**config.mk**
```make
export PLATFORM = asap7
export DESIGN_NAME = tdc_meas_ctrl_flat
export DESIGN_NICKNAME = d
export VERILOG_FILES = /design/src/rtl/tdc_pkg.sv /design/src/rtl/tdc_meas_ctrl_if.sv /design/src/rtl/tdc_sat_counter.sv /design/src/rtl/tdc_meas_ctrl.sv /design/src/flat_wrapper.sv
export SDC_FILE = /design/constraint.sdc
export NUM_CORES = 1
export LEC_CHECK = 0
export ABC_AREA = 1
export BUFFER_PORTS_ARGS = -buffer_cell BUFx2_ASAP7_75t_R
export CORE_MARGIN = 1.2
export CORE_UTILIZATION = 40
export CORNER = WC
export CTS_CLUSTER_SIZE = 10
export DETAILED_ROUTE_END_ITERATION = 16
export HOLD_SLACK_MARGIN = 10.0
export SYNTH_ARGS = -nofsm -noshare
export SYNTH_HDL_FRONTEND = slang
export SYNTH_HIERARCHICAL = 1
export SYNTH_MINIMUM_KEEP_SIZE = 0
export SYNTH_SLANG_ARGS = --single-unit
export TNS_END_PERCENT = 100
```
**constraint.sdc**
```tcl
# times in ps, capacitances in fF
create_clock -name clk -period 595 [get_ports clk]
set_clock_uncertainty 10 [all_clocks]
set_input_delay 29.75 -clock clk [delete_from_list [all_inputs] [get_ports clk]]
set_output_delay 29.75 -clock clk [all_outputs]
set_load 5 [all_outputs]
```
**src/rtl/tdc_pkg.sv**
```systemverilog
// Shared TDC definitions: controller state encoding and default code widths.
// Used by the measurement controller, the tap encoder and the host interface.
package tdc_pkg;

    localparam int COARSE_W_DEF = 16;
    localparam int FINE_W_DEF   = 6;

    typedef enum logic [1:0] {
        ST_IDLE  = 2'd0,
        ST_ARMED = 2'd1,
        ST_RUN   = 2'd2,
        ST_DONE  = 2'd3
    } tdc_state_t;

endpackage

```
**src/rtl/tdc_meas_ctrl_if.sv**
```systemverilog
// Host/datapath bundle of the TDC measurement controller; master = host and sampler side,
// slave = controller. Result leaves on a valid/ready pair, events are single-cycle pulses.
interface tdc_meas_ctrl_if
    import tdc_pkg::*;
#(
    parameter int COARSE_W = COARSE_W_DEF,
    parameter int FINE_W   = FINE_W_DEF
);
    logic                arm;
    logic                self_test;
    logic                pulse_out;
    logic                start_evt;
    logic [FINE_W-1:0]   start_fine;
    logic                stop_evt;
    logic [FINE_W-1:0]   stop_fine;
    logic                busy;
    logic                res_valid;
    logic                res_ready;
    logic [COARSE_W-1:0] res_coarse;
    logic [FINE_W-1:0]   res_fine_start;
    logic [FINE_W-1:0]   res_fine_stop;
    logic                res_timeout;

    modport master (
        output arm, self_test, start_evt, start_fine, stop_evt, stop_fine, res_ready,
        input  pulse_out, busy, res_valid, res_coarse, res_fine_start, res_fine_stop, res_timeout
    );

    modport slave (
        input  arm, self_test, start_evt, start_fine, stop_evt, stop_fine, res_ready,
        output pulse_out, busy, res_valid, res_coarse, res_fine_start, res_fine_stop, res_timeout
    );

endinterface

```
**src/rtl/tdc_sat_counter.sv**
```systemverilog
// Clearable up-counter that sticks at all-ones; one cycle from clr/en to cnt.
// No backpressure: clr has priority over en.
module tdc_sat_counter #(
    parameter int W = 16
) (
    input  logic         clk,
    input  logic         rst_n,
    input  logic         clr,
    input  logic         en,
    output logic [W-1:0] cnt
);

    always_ff @(posedge clk or negedge rst_n) begin
        if (!rst_n) begin
            cnt <= '0;
        end else if (clr) begin
            cnt <= '0;
        end else if (en && !(&cnt)) begin
            cnt <= cnt + W'(1);
        end
    end

endmodule

```
**src/rtl/tdc_meas_ctrl.sv**
```systemverilog
// Sequences one TDC measurement: arm, optional self-test pulse, coarse count start->stop, timeout.
// res_valid rises the cycle after stop (or after TIMEOUT armed/run cycles) and holds until res_ready.
module tdc_meas_ctrl
    import tdc_pkg::*;
#(
    parameter int COARSE_W  = COARSE_W_DEF,
    parameter int FINE_W    = FINE_W_DEF,
    parameter int TIMEOUT   = 4096,
    parameter int PULSE_CYC = 4
) (
    input  logic             clk,
    input  logic             rst_n,
    tdc_meas_ctrl_if.slave   bus
);

    localparam int                  PW        = (PULSE_CYC < 2) ? 1 : $clog2(PULSE_CYC);
    localparam logic [COARSE_W-1:0] TMO_LAST  = COARSE_W'(TIMEOUT - 1);
    localparam logic [PW-1:0]       PLS_LAST  = PW'(PULSE_CYC - 1);

    tdc_state_t state, state_nxt;

    logic [COARSE_W-1:0] coarse_cnt, tmo_cnt, coarse_inc;
    logic [PW-1:0]       pulse_cnt;
    logic                arm_acc, active, tmo_hit, pulse_last;
    logic                done_norm, done_tmo, cap_start;

    logic                busy_q, valid_q, pulse_q, to_q;
    logic                busy_d, valid_d, pulse_d, to_d;
    logic [COARSE_W-1:0] coarse_q, coarse_d;
    logic [FINE_W-1:0]   fs_q, fs_d, fp_q, fp_d;

    assign arm_acc    = (state == ST_IDLE) && bus.arm;
    assign active     = (state == ST_ARMED) || (state == ST_RUN);
    assign tmo_hit    = (tmo_cnt == TMO_LAST);
    assign pulse_last = (pulse_cnt == PLS_LAST);
    assign coarse_inc = (&coarse_cnt) ? coarse_cnt : coarse_cnt + COARSE_W'(1);

    // A stop in the timeout cycle still counts as a real measurement.
    assign done_norm = ((state == ST_ARMED) && bus.start_evt && bus.stop_evt) ||
                       ((state == ST_RUN) && bus.stop_evt);
    assign done_tmo  = active && tmo_hit && !done_norm;
    assign cap_start = (state == ST_ARMED) && bus.start_evt && (bus.stop_evt || !tmo_hit);

    tdc_sat_counter #(.W(COARSE_W)) u_coarse_cnt (
        .clk   (clk),
        .rst_n (rst_n),
        .clr   (arm_acc || cap_start),
        .en    (state == ST_RUN),
        .cnt   (coarse_cnt)
    );

    tdc_sat_counter #(.W(COARSE_W)) u_tmo_cnt (
        .clk   (clk),
        .rst_n (rst_n),
        .clr   (arm_acc),
        .en    (active),
        .cnt   (tmo_cnt)
    );

    tdc_sat_counter #(.W(PW)) u_pulse_cnt (
        .clk   (clk),
        .rst_n (rst_n),
        .clr   (arm_acc),
        .en    (pulse_q),
        .cnt   (pulse_cnt)
    );

    always_ff @(posedge clk or negedge rst_n) begin
        if (!rst_n) begin
            state <= ST_IDLE;
        end else begin
            state <= state_nxt;
        end
    end

    always_comb begin
        state_nxt = state;
        unique case (state)
            ST_IDLE:  if (bus.arm) state_nxt = ST_ARMED;
            ST_ARMED: begin
                if (done_norm || done_tmo) begin
                    state_nxt = ST_DONE;
                end else if (bus.start_evt) begin
                    state_nxt = ST_RUN;
                end
            end
            ST_RUN:   if (done_norm || done_tmo) state_nxt = ST_DONE;
            ST_DONE:  if (bus.res_ready) state_nxt = ST_IDLE;
            default:  state_nxt = ST_IDLE;
        endcase
    end

    // Next values of the registered outputs; decoded from the next state so the flops line up.
    always_comb begin
        busy_d   = (state_nxt != ST_IDLE);
        valid_d  = (state_nxt == ST_DONE);
        pulse_d  = 1'b0;
        coarse_d = coarse_q;
        to_d     = to_q;
        fs_d     = fs_q;
        fp_d     = fp_q;
        if (arm_acc) begin
            pulse_d = bus.self_test;
        end else if ((state_nxt == ST_ARMED) || (state_nxt == ST_RUN)) begin
            pulse_d = pulse_q && !pulse_last;
        end
        if (done_tmo) begin
            coarse_d = '1;
            to_d     = 1'b1;
        end else if (done_norm) begin
            coarse_d = (state == ST_RUN) ? coarse_inc : '0;
            to_d     = 1'b0;
            fp_d     = bus.stop_fine;
        end
        if (cap_start) begin
            fs_d = bus.start_fine;
        end
    end

    always_ff @(posedge clk or negedge rst_n) begin
        if (!rst_n) begin
            busy_q   <= 1'b0;
            valid_q  <= 1'b0;
            pulse_q  <= 1'b0;
            to_q     <= 1'b0;
            coarse_q <= '0;
            fs_q     <= '0;
            fp_q     <= '0;
        end else begin
            busy_q   <= busy_d;
            valid_q  <= valid_d;
            pulse_q  <= pulse_d;
            to_q     <= to_d;
            coarse_q <= coarse_d;
            fs_q     <= fs_d;
            fp_q     <= fp_d;
        end
    end

    assign bus.busy           = busy_q;
    assign bus.res_valid      = valid_q;
    assign bus.pulse_out      = pulse_q;
    assign bus.res_timeout    = to_q;
    assign bus.res_coarse     = coarse_q;
    assign bus.res_fine_start = fs_q;
    assign bus.res_fine_stop  = fp_q;

endmodule
```
**src/flat_wrapper.sv**
```systemverilog
// flat-port wrapper written by rule: the top's interface ports become plain ports
module tdc_meas_ctrl_flat import tdc_pkg::*;
#(
    parameter int COARSE_W  = COARSE_W_DEF,
    parameter int FINE_W    = FINE_W_DEF,
    parameter int TIMEOUT   = 4096,
    parameter int PULSE_CYC = 4
)
  (clk, rst_n, bus_arm, bus_self_test, bus_start_evt, bus_start_fine, bus_stop_evt, bus_stop_fine, bus_res_ready, bus_pulse_out, bus_busy, bus_res_valid, bus_res_coarse, bus_res_fine_start, bus_res_fine_stop, bus_res_timeout);
  tdc_meas_ctrl_if #(.COARSE_W(COARSE_W), .FINE_W(FINE_W)) bus_i ();
  input  logic clk;
  input  logic rst_n;
  input wire logic [$bits(bus_i.arm)-1:0] bus_arm;
  input wire logic [$bits(bus_i.self_test)-1:0] bus_self_test;
  input wire logic [$bits(bus_i.start_evt)-1:0] bus_start_evt;
  input wire logic [$bits(bus_i.start_fine)-1:0] bus_start_fine;
  input wire logic [$bits(bus_i.stop_evt)-1:0] bus_stop_evt;
  input wire logic [$bits(bus_i.stop_fine)-1:0] bus_stop_fine;
  input wire logic [$bits(bus_i.res_ready)-1:0] bus_res_ready;
  output wire logic [$bits(bus_i.pulse_out)-1:0] bus_pulse_out;
  output wire logic [$bits(bus_i.busy)-1:0] bus_busy;
  output wire logic [$bits(bus_i.res_valid)-1:0] bus_res_valid;
  output wire logic [$bits(bus_i.res_coarse)-1:0] bus_res_coarse;
  output wire logic [$bits(bus_i.res_fine_start)-1:0] bus_res_fine_start;
  output wire logic [$bits(bus_i.res_fine_stop)-1:0] bus_res_fine_stop;
  output wire logic [$bits(bus_i.res_timeout)-1:0] bus_res_timeout;
  assign bus_i.arm = bus_arm;
  assign bus_i.self_test = bus_self_test;
  assign bus_i.start_evt = bus_start_evt;
  assign bus_i.start_fine = bus_start_fine;
  assign bus_i.stop_evt = bus_stop_evt;
  assign bus_i.stop_fine = bus_stop_fine;
  assign bus_i.res_ready = bus_res_ready;
  assign bus_pulse_out = bus_i.pulse_out;
  assign bus_busy = bus_i.busy;
  assign bus_res_valid = bus_i.res_valid;
  assign bus_res_coarse = bus_i.res_coarse;
  assign bus_res_fine_start = bus_i.res_fine_start;
  assign bus_res_fine_stop = bus_i.res_fine_stop;
  assign bus_res_timeout = bus_i.res_timeout;
  tdc_meas_ctrl #(.COARSE_W(COARSE_W), .FINE_W(FINE_W), .TIMEOUT(TIMEOUT), .PULSE_CYC(PULSE_CYC)) u_core (.clk(clk), .rst_n(rst_n), .bus(bus_i));
endmodule
```
**asap7_excerpts/config.mk**
```make
# Excerpt of asap7/config.mk
# A value set with ?= is a default, which the design's own settings replace.
export DONT_USE_CELLS          = *x1p*_ASAP7* *xp*_ASAP7*
export DONT_USE_CELLS          += SDF* ICG*
export IO_PLACER_H             ?= M4
export IO_PLACER_V             ?= M5
export MIN_ROUTING_LAYER       ?= M2
export MIN_CLK_ROUTING_LAYER   ?= M4
export MAX_ROUTING_LAYER       ?= M7
```
**asap7_excerpts/tech.lef**
```lef
# Excerpt of asap7/lef/asap7_tech_1x_201209.lef
LAYER M1
  TYPE ROUTING ;
  DIRECTION VERTICAL ;
  PITCH 0.036 ;
  WIDTH 0.018 ;
END M1
LAYER M2
  TYPE ROUTING ;
  DIRECTION HORIZONTAL ;
  WIDTH 0.018 ;
  PITCH 0.045 0.036 ;
END M2
LAYER M3
  TYPE ROUTING ;
  DIRECTION VERTICAL ;
  PITCH 0.036 ;
  WIDTH 0.018 ;
END M3
LAYER M4
  TYPE ROUTING ;
  DIRECTION HORIZONTAL ;
  PITCH 0.048 ;
  WIDTH 0.024 ;
END M4
LAYER M5
  TYPE ROUTING ;
  DIRECTION VERTICAL ;
  PITCH 0.048 ;
  WIDTH 0.024 ;
END M5
LAYER M6
  TYPE ROUTING ;
  DIRECTION HORIZONTAL ;
  PITCH 0.064 ;
  WIDTH 0.032 ;
END M6
LAYER M7
  TYPE ROUTING ;
  DIRECTION VERTICAL ;
  PITCH 0.064 ;
  WIDTH 0.032 ;
  TYPE ROUTING ;
  DIRECTION VERTICAL ;
END M7
# Excerpt of asap7/lef/asap7sc7p5t_28_R_1x_220121a.lef
SITE asap7sc7p5t
  CLASS CORE ;
  SIZE 0.054 BY 0.270 ;
END asap7sc7p5t
```
**asap7_excerpts/setRC.tcl**
```tcl
# Excerpt of asap7/setRC.tcl
# Resistance in kohm and capacitance in fF, per um of wire. Final timing uses extracted values instead.
set_layer_rc -layer M2 -resistance 4.62311E-02 -capacitance 1.84542E-01
set_layer_rc -layer M3 -resistance 3.63251E-02 -capacitance 1.53955E-01
set_layer_rc -layer M4 -resistance 2.03083E-02 -capacitance 1.89434E-01
set_layer_rc -layer M5 -resistance 1.93005E-02 -capacitance 1.71593E-01
set_layer_rc -layer M6 -resistance 1.18619E-02 -capacitance 1.76146E-01
set_layer_rc -layer M7 -resistance 1.25311E-02 -capacitance 1.47030E-01
set_wire_rc -signal -resistance 3.23151E-02 -capacitance 1.73323E-01
set_wire_rc -clock -resistance 5.13971E-02 -capacitance 1.44549E-01
```
**asap7_excerpts/cells.lib**
```liberty
/* Excerpt of the cell library that the flow read, with its values unchanged. It holds, for a
   selection of cell families, the type with the most total area after synthesis. It also covers
   part of the worst setup path after synthesis. Delay tables are given for some arcs of that path.
   Units and nominal conditions, the same in each file, are given once. Everything else is left out.
   */
/* asap7/lib/NLDM/asap7sc7p5t_AO_RVT_SS_nldm_211120.lib.gz */
library (asap7sc7p5t_AO_RVT_SS_nldm_211120) {
  delay_model : table_lookup;
  capacitive_load_unit (1,ff);
  leakage_power_unit : "1pW";
  time_unit : "1ps";
  voltage_unit : "1V";
  nom_temperature : 100;
  nom_voltage : 0.63;
  operating_conditions (PVT_0P63V_100C) {
    process : 1;
    temperature : 100;
    voltage : 0.63;
  }
  lu_table_template (delay_template_7x7_x1) {
    variable_1 : input_net_transition;
    variable_2 : total_output_net_capacitance;
  }
  cell (AOI21x1_ASAP7_75t_R) {
    area : 0.11664;
    pin (Y) {
      direction : output;
      function : "(!A1 * !B) + (!A2 * !B)";
      max_capacitance : 23.04;
      timing () {
        related_pin : "A2";
        timing_sense : negative_unate;
        timing_type : combinational;
        cell_fall (delay_template_7x7_x1) {
          index_1 ("5, 10, 20, 40, 80, 160, 320");
          index_2 ("0.36, 0.72, 1.44, 2.88, 5.76, 11.52, 23.04");
          values ( \
            "9.17228, 10.7989, 14.006, 20.3367, 32.9258, 58.0341, 108.189", \
            "10.5141, 12.1533, 15.3691, 21.7282, 34.3128, 59.4333, 109.574", \
            "12.8582, 14.7071, 18.0327, 24.4116, 37.0325, 62.1217, 112.219", \
            "16.4604, 18.6395, 22.541, 29.6529, 42.3561, 67.3066, 117.723", \
            "21.5378, 24.4208, 29.4276, 37.9724, 52.5828, 78.2096, 128.611", \
            "28.1903, 32.1549, 38.9554, 50.2978, 68.5591, 98.1396, 150.36", \
            "37.0893, 42.5144, 51.7831, 67.3349, 91.6053, 128.979, 189.995" \
          );
        }
      }
    }
    pin (A1) {
      direction : input;
      capacitance : 1.02945;
    }
    pin (A2) {
      direction : input;
      capacitance : 0.885352;
    }
    pin (B) {
      direction : input;
      capacitance : 1.06635;
    }
  }
}
/* asap7/lib/NLDM/asap7sc7p5t_SEQ_RVT_SS_nldm_220123.lib */
library (asap7sc7p5t_SEQ_RVT_SS_nldm_220123) {
  lu_table_template (delay_template_7x7) {
    variable_1 : input_net_transition;
    variable_2 : total_output_net_capacitance;
  }
  cell (DFFASRHQNx1_ASAP7_75t_R) {
    area : 0.37908;
    leakage_power () {
      value : 4004.39;
    }
    pin (QN) {
      direction : output;
      function : "IQN";
      max_capacitance : 46.08;
      timing () {
        related_pin : "CLK";
        timing_sense : non_unate;
        timing_type : rising_edge;
        cell_fall (delay_template_7x7) {
          index_1 ("5, 10, 20, 40, 80, 160, 320");
          index_2 ("0.72, 1.44, 2.88, 5.76, 11.52, 23.04, 46.08");
          values ( \
            "80.3453, 89.6984, 103.894, 124.444, 157.11, 215.258, 327.35", \
            "82.1774, 91.5516, 105.75, 126.286, 158.988, 217.08, 329.112", \
            "85.879, 95.2297, 109.433, 129.978, 162.66, 220.817, 332.963", \
            "92.7843, 102.134, 116.347, 136.878, 169.595, 227.733, 339.94", \
            "103.8, 113.186, 127.4, 147.952, 180.674, 238.76, 350.848", \
            "119.48, 128.851, 143.06, 163.615, 196.357, 254.443, 366.515", \
            "141.763, 151.05, 165.217, 185.76, 218.484, 276.574, 388.898" \
          );
        }
      }
    }
    pin (CLK) {
      direction : input;
      capacitance : 0.433982;
    }
    pin (D) {
      direction : input;
      capacitance : 0.527811;
    }
    pin (RESETN) {
      direction : input;
      capacitance : 0.704025;
    }
    pin (SETN) {
      direction : input;
      capacitance : 1.02641;
    }
    ff (IQN,IQNN) {
      clear : "!SETN";
      clocked_on : "CLK";
      next_state : "!D";
      preset : "!RESETN";
    }
  }
}
/* asap7/lib/NLDM/asap7sc7p5t_SIMPLE_RVT_SS_nldm_211120.lib.gz */
library (asap7sc7p5t_SIMPLE_RVT_SS_nldm_211120) {
  cell (NAND2x1_ASAP7_75t_R) {
    area : 0.08748;
    leakage_power () {
      value : 1019.9;
    }
    pin (Y) {
      direction : output;
      function : "(!A) + (!B)";
      max_capacitance : 46.08;
    }
    pin (A) {
      direction : input;
      capacitance : 0.924899;
    }
    pin (B) {
      direction : input;
      capacitance : 0.924444;
    }
  }
  cell (NOR2x1_ASAP7_75t_R) {
    area : 0.08748;
    leakage_power () {
      value : 1352.53;
    }
    pin (Y) {
      direction : output;
      function : "(!A * !B)";
      max_capacitance : 46.08;
    }
    pin (A) {
      direction : input;
      capacitance : 0.940205;
    }
    pin (B) {
      direction : input;
      capacitance : 0.955654;
    }
  }
}
```
# Use of the excerpt's cells after synthesis
[synth_cell_usage]
columns = ["cell", "n", "total_area_um2"]
rows = [
  ["DFFASRHQNx1", 68, 25.777],
  ["NAND2x1", 97, 8.486],
  ["NOR2x1", 69, 6.036],
  ["AOI21x1", 29, 3.383],
  ["types not in the excerpt (26)", 300, 27.206],
  ["total", 563, 70.888],
]

# Worst setup path after synthesis, arc by arc
# Ideal clock, no wire load.
[synth_launch]
kind = "register to register"
launch_clock_arrival_ps = 0.0
[synth_path_arcs]
columns = ["cell", "arc", "edge_in_out", "input_slew_ps", "fanout", "load_fF", "arc_delay_ps", "out_arrival_ps"]
rows = [
  ["DFFASRHQNx1", "CLK->QN", "rise->fall", 0.0, 2, 2.39, 97.2, 97.2],
  ["INVx1", "A->Y", "fall->rise", 54.9, 5, 4.03, 49.5, 146.7],
  ["NAND2x1", "B->Y", "rise->fall", 68.0, 1, 0.95, 23.1, 169.8],
  ["NOR2x1", "B->Y", "fall->rise", 26.5, 2, 1.41, 22.9, 192.7],
  ["NAND2x1", "B->Y", "rise->fall", 30.2, 2, 1.45, 20.1, 212.8],
  ["NOR2x1", "A->Y", "fall->rise", 22.6, 2, 1.77, 25.9, 238.6],
  ["AOI21x1", "A2->Y", "rise->fall", 33.3, 4, 3.37, 30.0, 268.7],
  ["BUFx2", "A->Y", "fall->fall", 41.6, 10, 6.56, 55.0, 323.6],
  ["AO21x1", "B->Y", "fall->fall", 39.6, 1, 0.51, 38.1, 361.8],
  ["BUFx2", "A->Y", "fall->fall", 13.7, 8, 7.86, 48.5, 410.3],
  ["INVx1", "A->Y", "fall->rise", 45.6, 6, 4.97, 52.3, 462.6],
  ["AND3x1", "B->Y", "rise->rise", 77.9, 1, 1.17, 53.1, 515.7],
  ["OAI21x1", "B->Y", "rise->fall", 27.7, 1, 1.17, 20.5, 536.2],
  ["OAI21x1", "B->Y", "fall->rise", 36.2, 1, 0.53, 15.5, 551.7],
]
[synth_path_end]
arrival_ps = 551.7
required_ps = 545.3
setup_slack_ps = -6.4

==> qor.yml <==
synthesis:
  synthArstFlopShare_pct: 100
  synth_xor_area_share_pct: 2.94
  synth_seq_area_share_pct: 36.4
  ys_types: 30
  synth_ff_type: "DFFASRHQNx1"
  syn_area_um2: 70.9
  synth_seq_cells: 68
  synth_comb_area_leader: "simple AND/OR/NAND/NOR gates"
  synthAdderAreaFrac_pct: 0
  synth-compound-area-share_pct: 19.5
  syn_inst: 563
  avgSynthCellArea_um2: 0.126
  synth-simple-area-share_pct: 32.1
  ys.warnings.count: 36
sta:
  tightest_slew_ps: 201
  finalSetupTns_ps: 0
  rsz0062_at_grt: "false"
  max_freq_mhz: 1780
  final-hold-violation-count: 0
  min_period_over_period_pct: 94.2
  fin_ws_ps: 34.5
  setup_viol_count_final: 0
  final.min_clock_period_ps: 561
  report.final.slew_viol_count: 0
  slew_headroom_pct: 37.2
setup_path:
  critPathRequiredTime_ps: 673
  arrival_ps: 639
  path_class: "flop to flop"
  setup.worst_path.start_class: "flop"
  cp_max_fo: 9
  end_kind: "flop"
routing:
  vias_per_cell: 5.95
  ant_nets: 0
  wl_mm: 1.35
  wl_per_cell_um: 1.62
  vias: 4931
  drc: 0
  dr.pass1.iters: 4
  drt_iter0_drc: 84
cts:
  clockBufferDepth: 2
  insertion_delay_ps: 95
  numCtsBuffers: 9
  numClockSinks: 68
  h-tree-depth: 3
  ctsRootBufferMaster: "BUFx4"
  clkSlewWorstSetupHoldPaths_ps: 38
  tritoncts: "done"
pwr:
  p_leak_uw: 0.848
  total_power_uw: 514
  ir_drop_mv: 2.19
  powerDensity_nw_per_um2: 6070
floorplan:
  start_util_pct: 41.3
  die_area_um2: 247
  design.core.area_um2: 171
  row_count: 48
  io_pins: 51
  dieWidth_um: 15.7
  die_h_um: 15.7
global_routing:
  grt.total_usage_pct: 6.99
  gr-total-overflow: 0
  grt_pass1_wl_mm: 2.24
  grt_max_degree: 51
  grt_pass1_vias: 4730
run_status:
  status: "completed"
min_path:
  hold_path.class: "input port to flop"
layout:
  drive_gt1_share_pct: 28.1
  diodes: 0
  final_common_cell: "BUFx2"
  syn_to_final_growth_pct: 19.3
  nets: 747
  final_cell_mix: "BUFx2 (101), NAND2x1 (97), INVx1 (95)"
placed_design:
  place_ws_ps: 36.2
  port_buffers: 50
  gp_congestion: 0.527
  dpl.hpwl_mm: 1.02
flow_run:
  maxCapViolations: 0
synthesized netlist by cell type, types with 5 or more instances:
cell,number,area share (%)
AOI211x1,6,1.5
NAND3x1,5,1.1
NOR2x2,14,2.9
OA21x2,22,3.2
AOI21x1,29,4.8
AO21x1,22,2.7
NAND2x2,7,1.4
DFFASRHQNx1,68,36
NAND2x1,97,12
AND2x2,20,2.5
XOR2x2,12,2.7
INVx1,96,5.9
OAI21x1,41,6.7
NOR2x1,69,8.5
BUFx2,8,0.82
AND3x1,19,2.3
cell families after synthesis:
group | count (synthesis)
buffers and inverters | 116
flip-flops | 68
other | 4
AND/OR/NAND/NOR | 240
AO/OA/AOI/OAI | 122
XOR/XNOR | 13
where the power goes:
part,switching [uW],internal (uW)
clock,43.9,31.3
combinational,180,105
sequential,27.0,125
total,251,262
registers in the layout (all words and copies together) (netlist names), 2 cells and up:
name,cells
u_core/u_coarse_cnt/cnt,16
u_core/state,2
u_core/bus.res_coarse,16
u_core/u_pulse_cnt/cnt,2
u_core/bus.res_fine_stop,6
u_core/u_tmo_cnt/cnt,16
u_core/bus.res_fine_start,6
repair_timing:
| action | in CTS | in global routing |
|---|---|---|
| hold endpoints to repair | 67 | 0 |
| setup buffers | 0 | 0 |
| hold buffers | 39 | 0 |
cell type report:
class	count	area, um^2
well taps	96	2.80
flip-flops and latches	68	25.8
clock buffers	10	1.12
repair buffers	103	7.63
clock inverters	6	0.758
multi-input cells	375	38.7
fillers	934	86.9
tie cells	68	2.97
inverters	103	4.81
critical path, stage by stage (launching register included):
cell	delay, ps
DFFASRHQNx1	114
INVx1	48
NOR2x1	33
AND2x2	37
NAND2x1	22
NOR2x1	28
AOI21x1	24
AO21x1	86
AOI211x1	40
BUFx2	63
NAND2x1	30
NAND2x1	16
final timing paths:
path,startpoint,end,slack (ps),cells after the start
setup reg to reg,u_core/u_tmo_cnt/cnt[13]$_DFFE_PN0P_,u_core/u_coarse_cnt/cnt[8]$_DFFE_PN0P_,34,11
hold reg to reg,u_core/bus.res_timeout$_DFFE_PN0P_,u_core/bus.res_timeout$_DFFE_PN0P_,73,1
hold / removal,bus_res_ready,u_core/state[0]$_DFF_PN0_,17,5
min in group asynchronous,rst_n,u_core/bus.res_fine_start[3]$_DFFE_PN0P_,22,5
setup / recovery,u_core/u_tmo_cnt/cnt[13]$_DFFE_PN0P_,u_core/u_coarse_cnt/cnt[8]$_DFFE_PN0P_,34,11
max in group asynchronous,rst_n,u_core/u_tmo_cnt/cnt[6]$_DFFE_PN0P_,497,5
metal layers:
layer | up-vias | global-route usage (%) | wire, um
M7 | - | 0 | 0
M6 | 0 | 0 | 0
M5 | 0 | 2.36 | 39
M4 | 37 | 1.49 | 76
M3 | 172 | 14.3 | 673
M2 | 2722 | 15.8 | 554
M1 | 2000 | - | -
through the flow:
| step | cells | utilization [%] | hold slack (ps) | area (um^2) |
|---|---|---|---|---|
| 6_report | 829 | 49.3 | 16.5 | 84.6 |
| 5_1_grt | 829 | 49.3 | 12.0 | 84.6 |
| 4_1_cts | 829 | 49.3 | 12.1 | 84.6 |
| 3_5_place_dp | 774 | 46.5 | 57.2 | 79.8 |
| 3_3_place_gp | 774 | 46.5 | 57.2 | 79.8 |
| 2_1_floorplan | 627 | - | -8.50 | 73.7 |
Note: power is estimated with default switching activity, not from simulation.
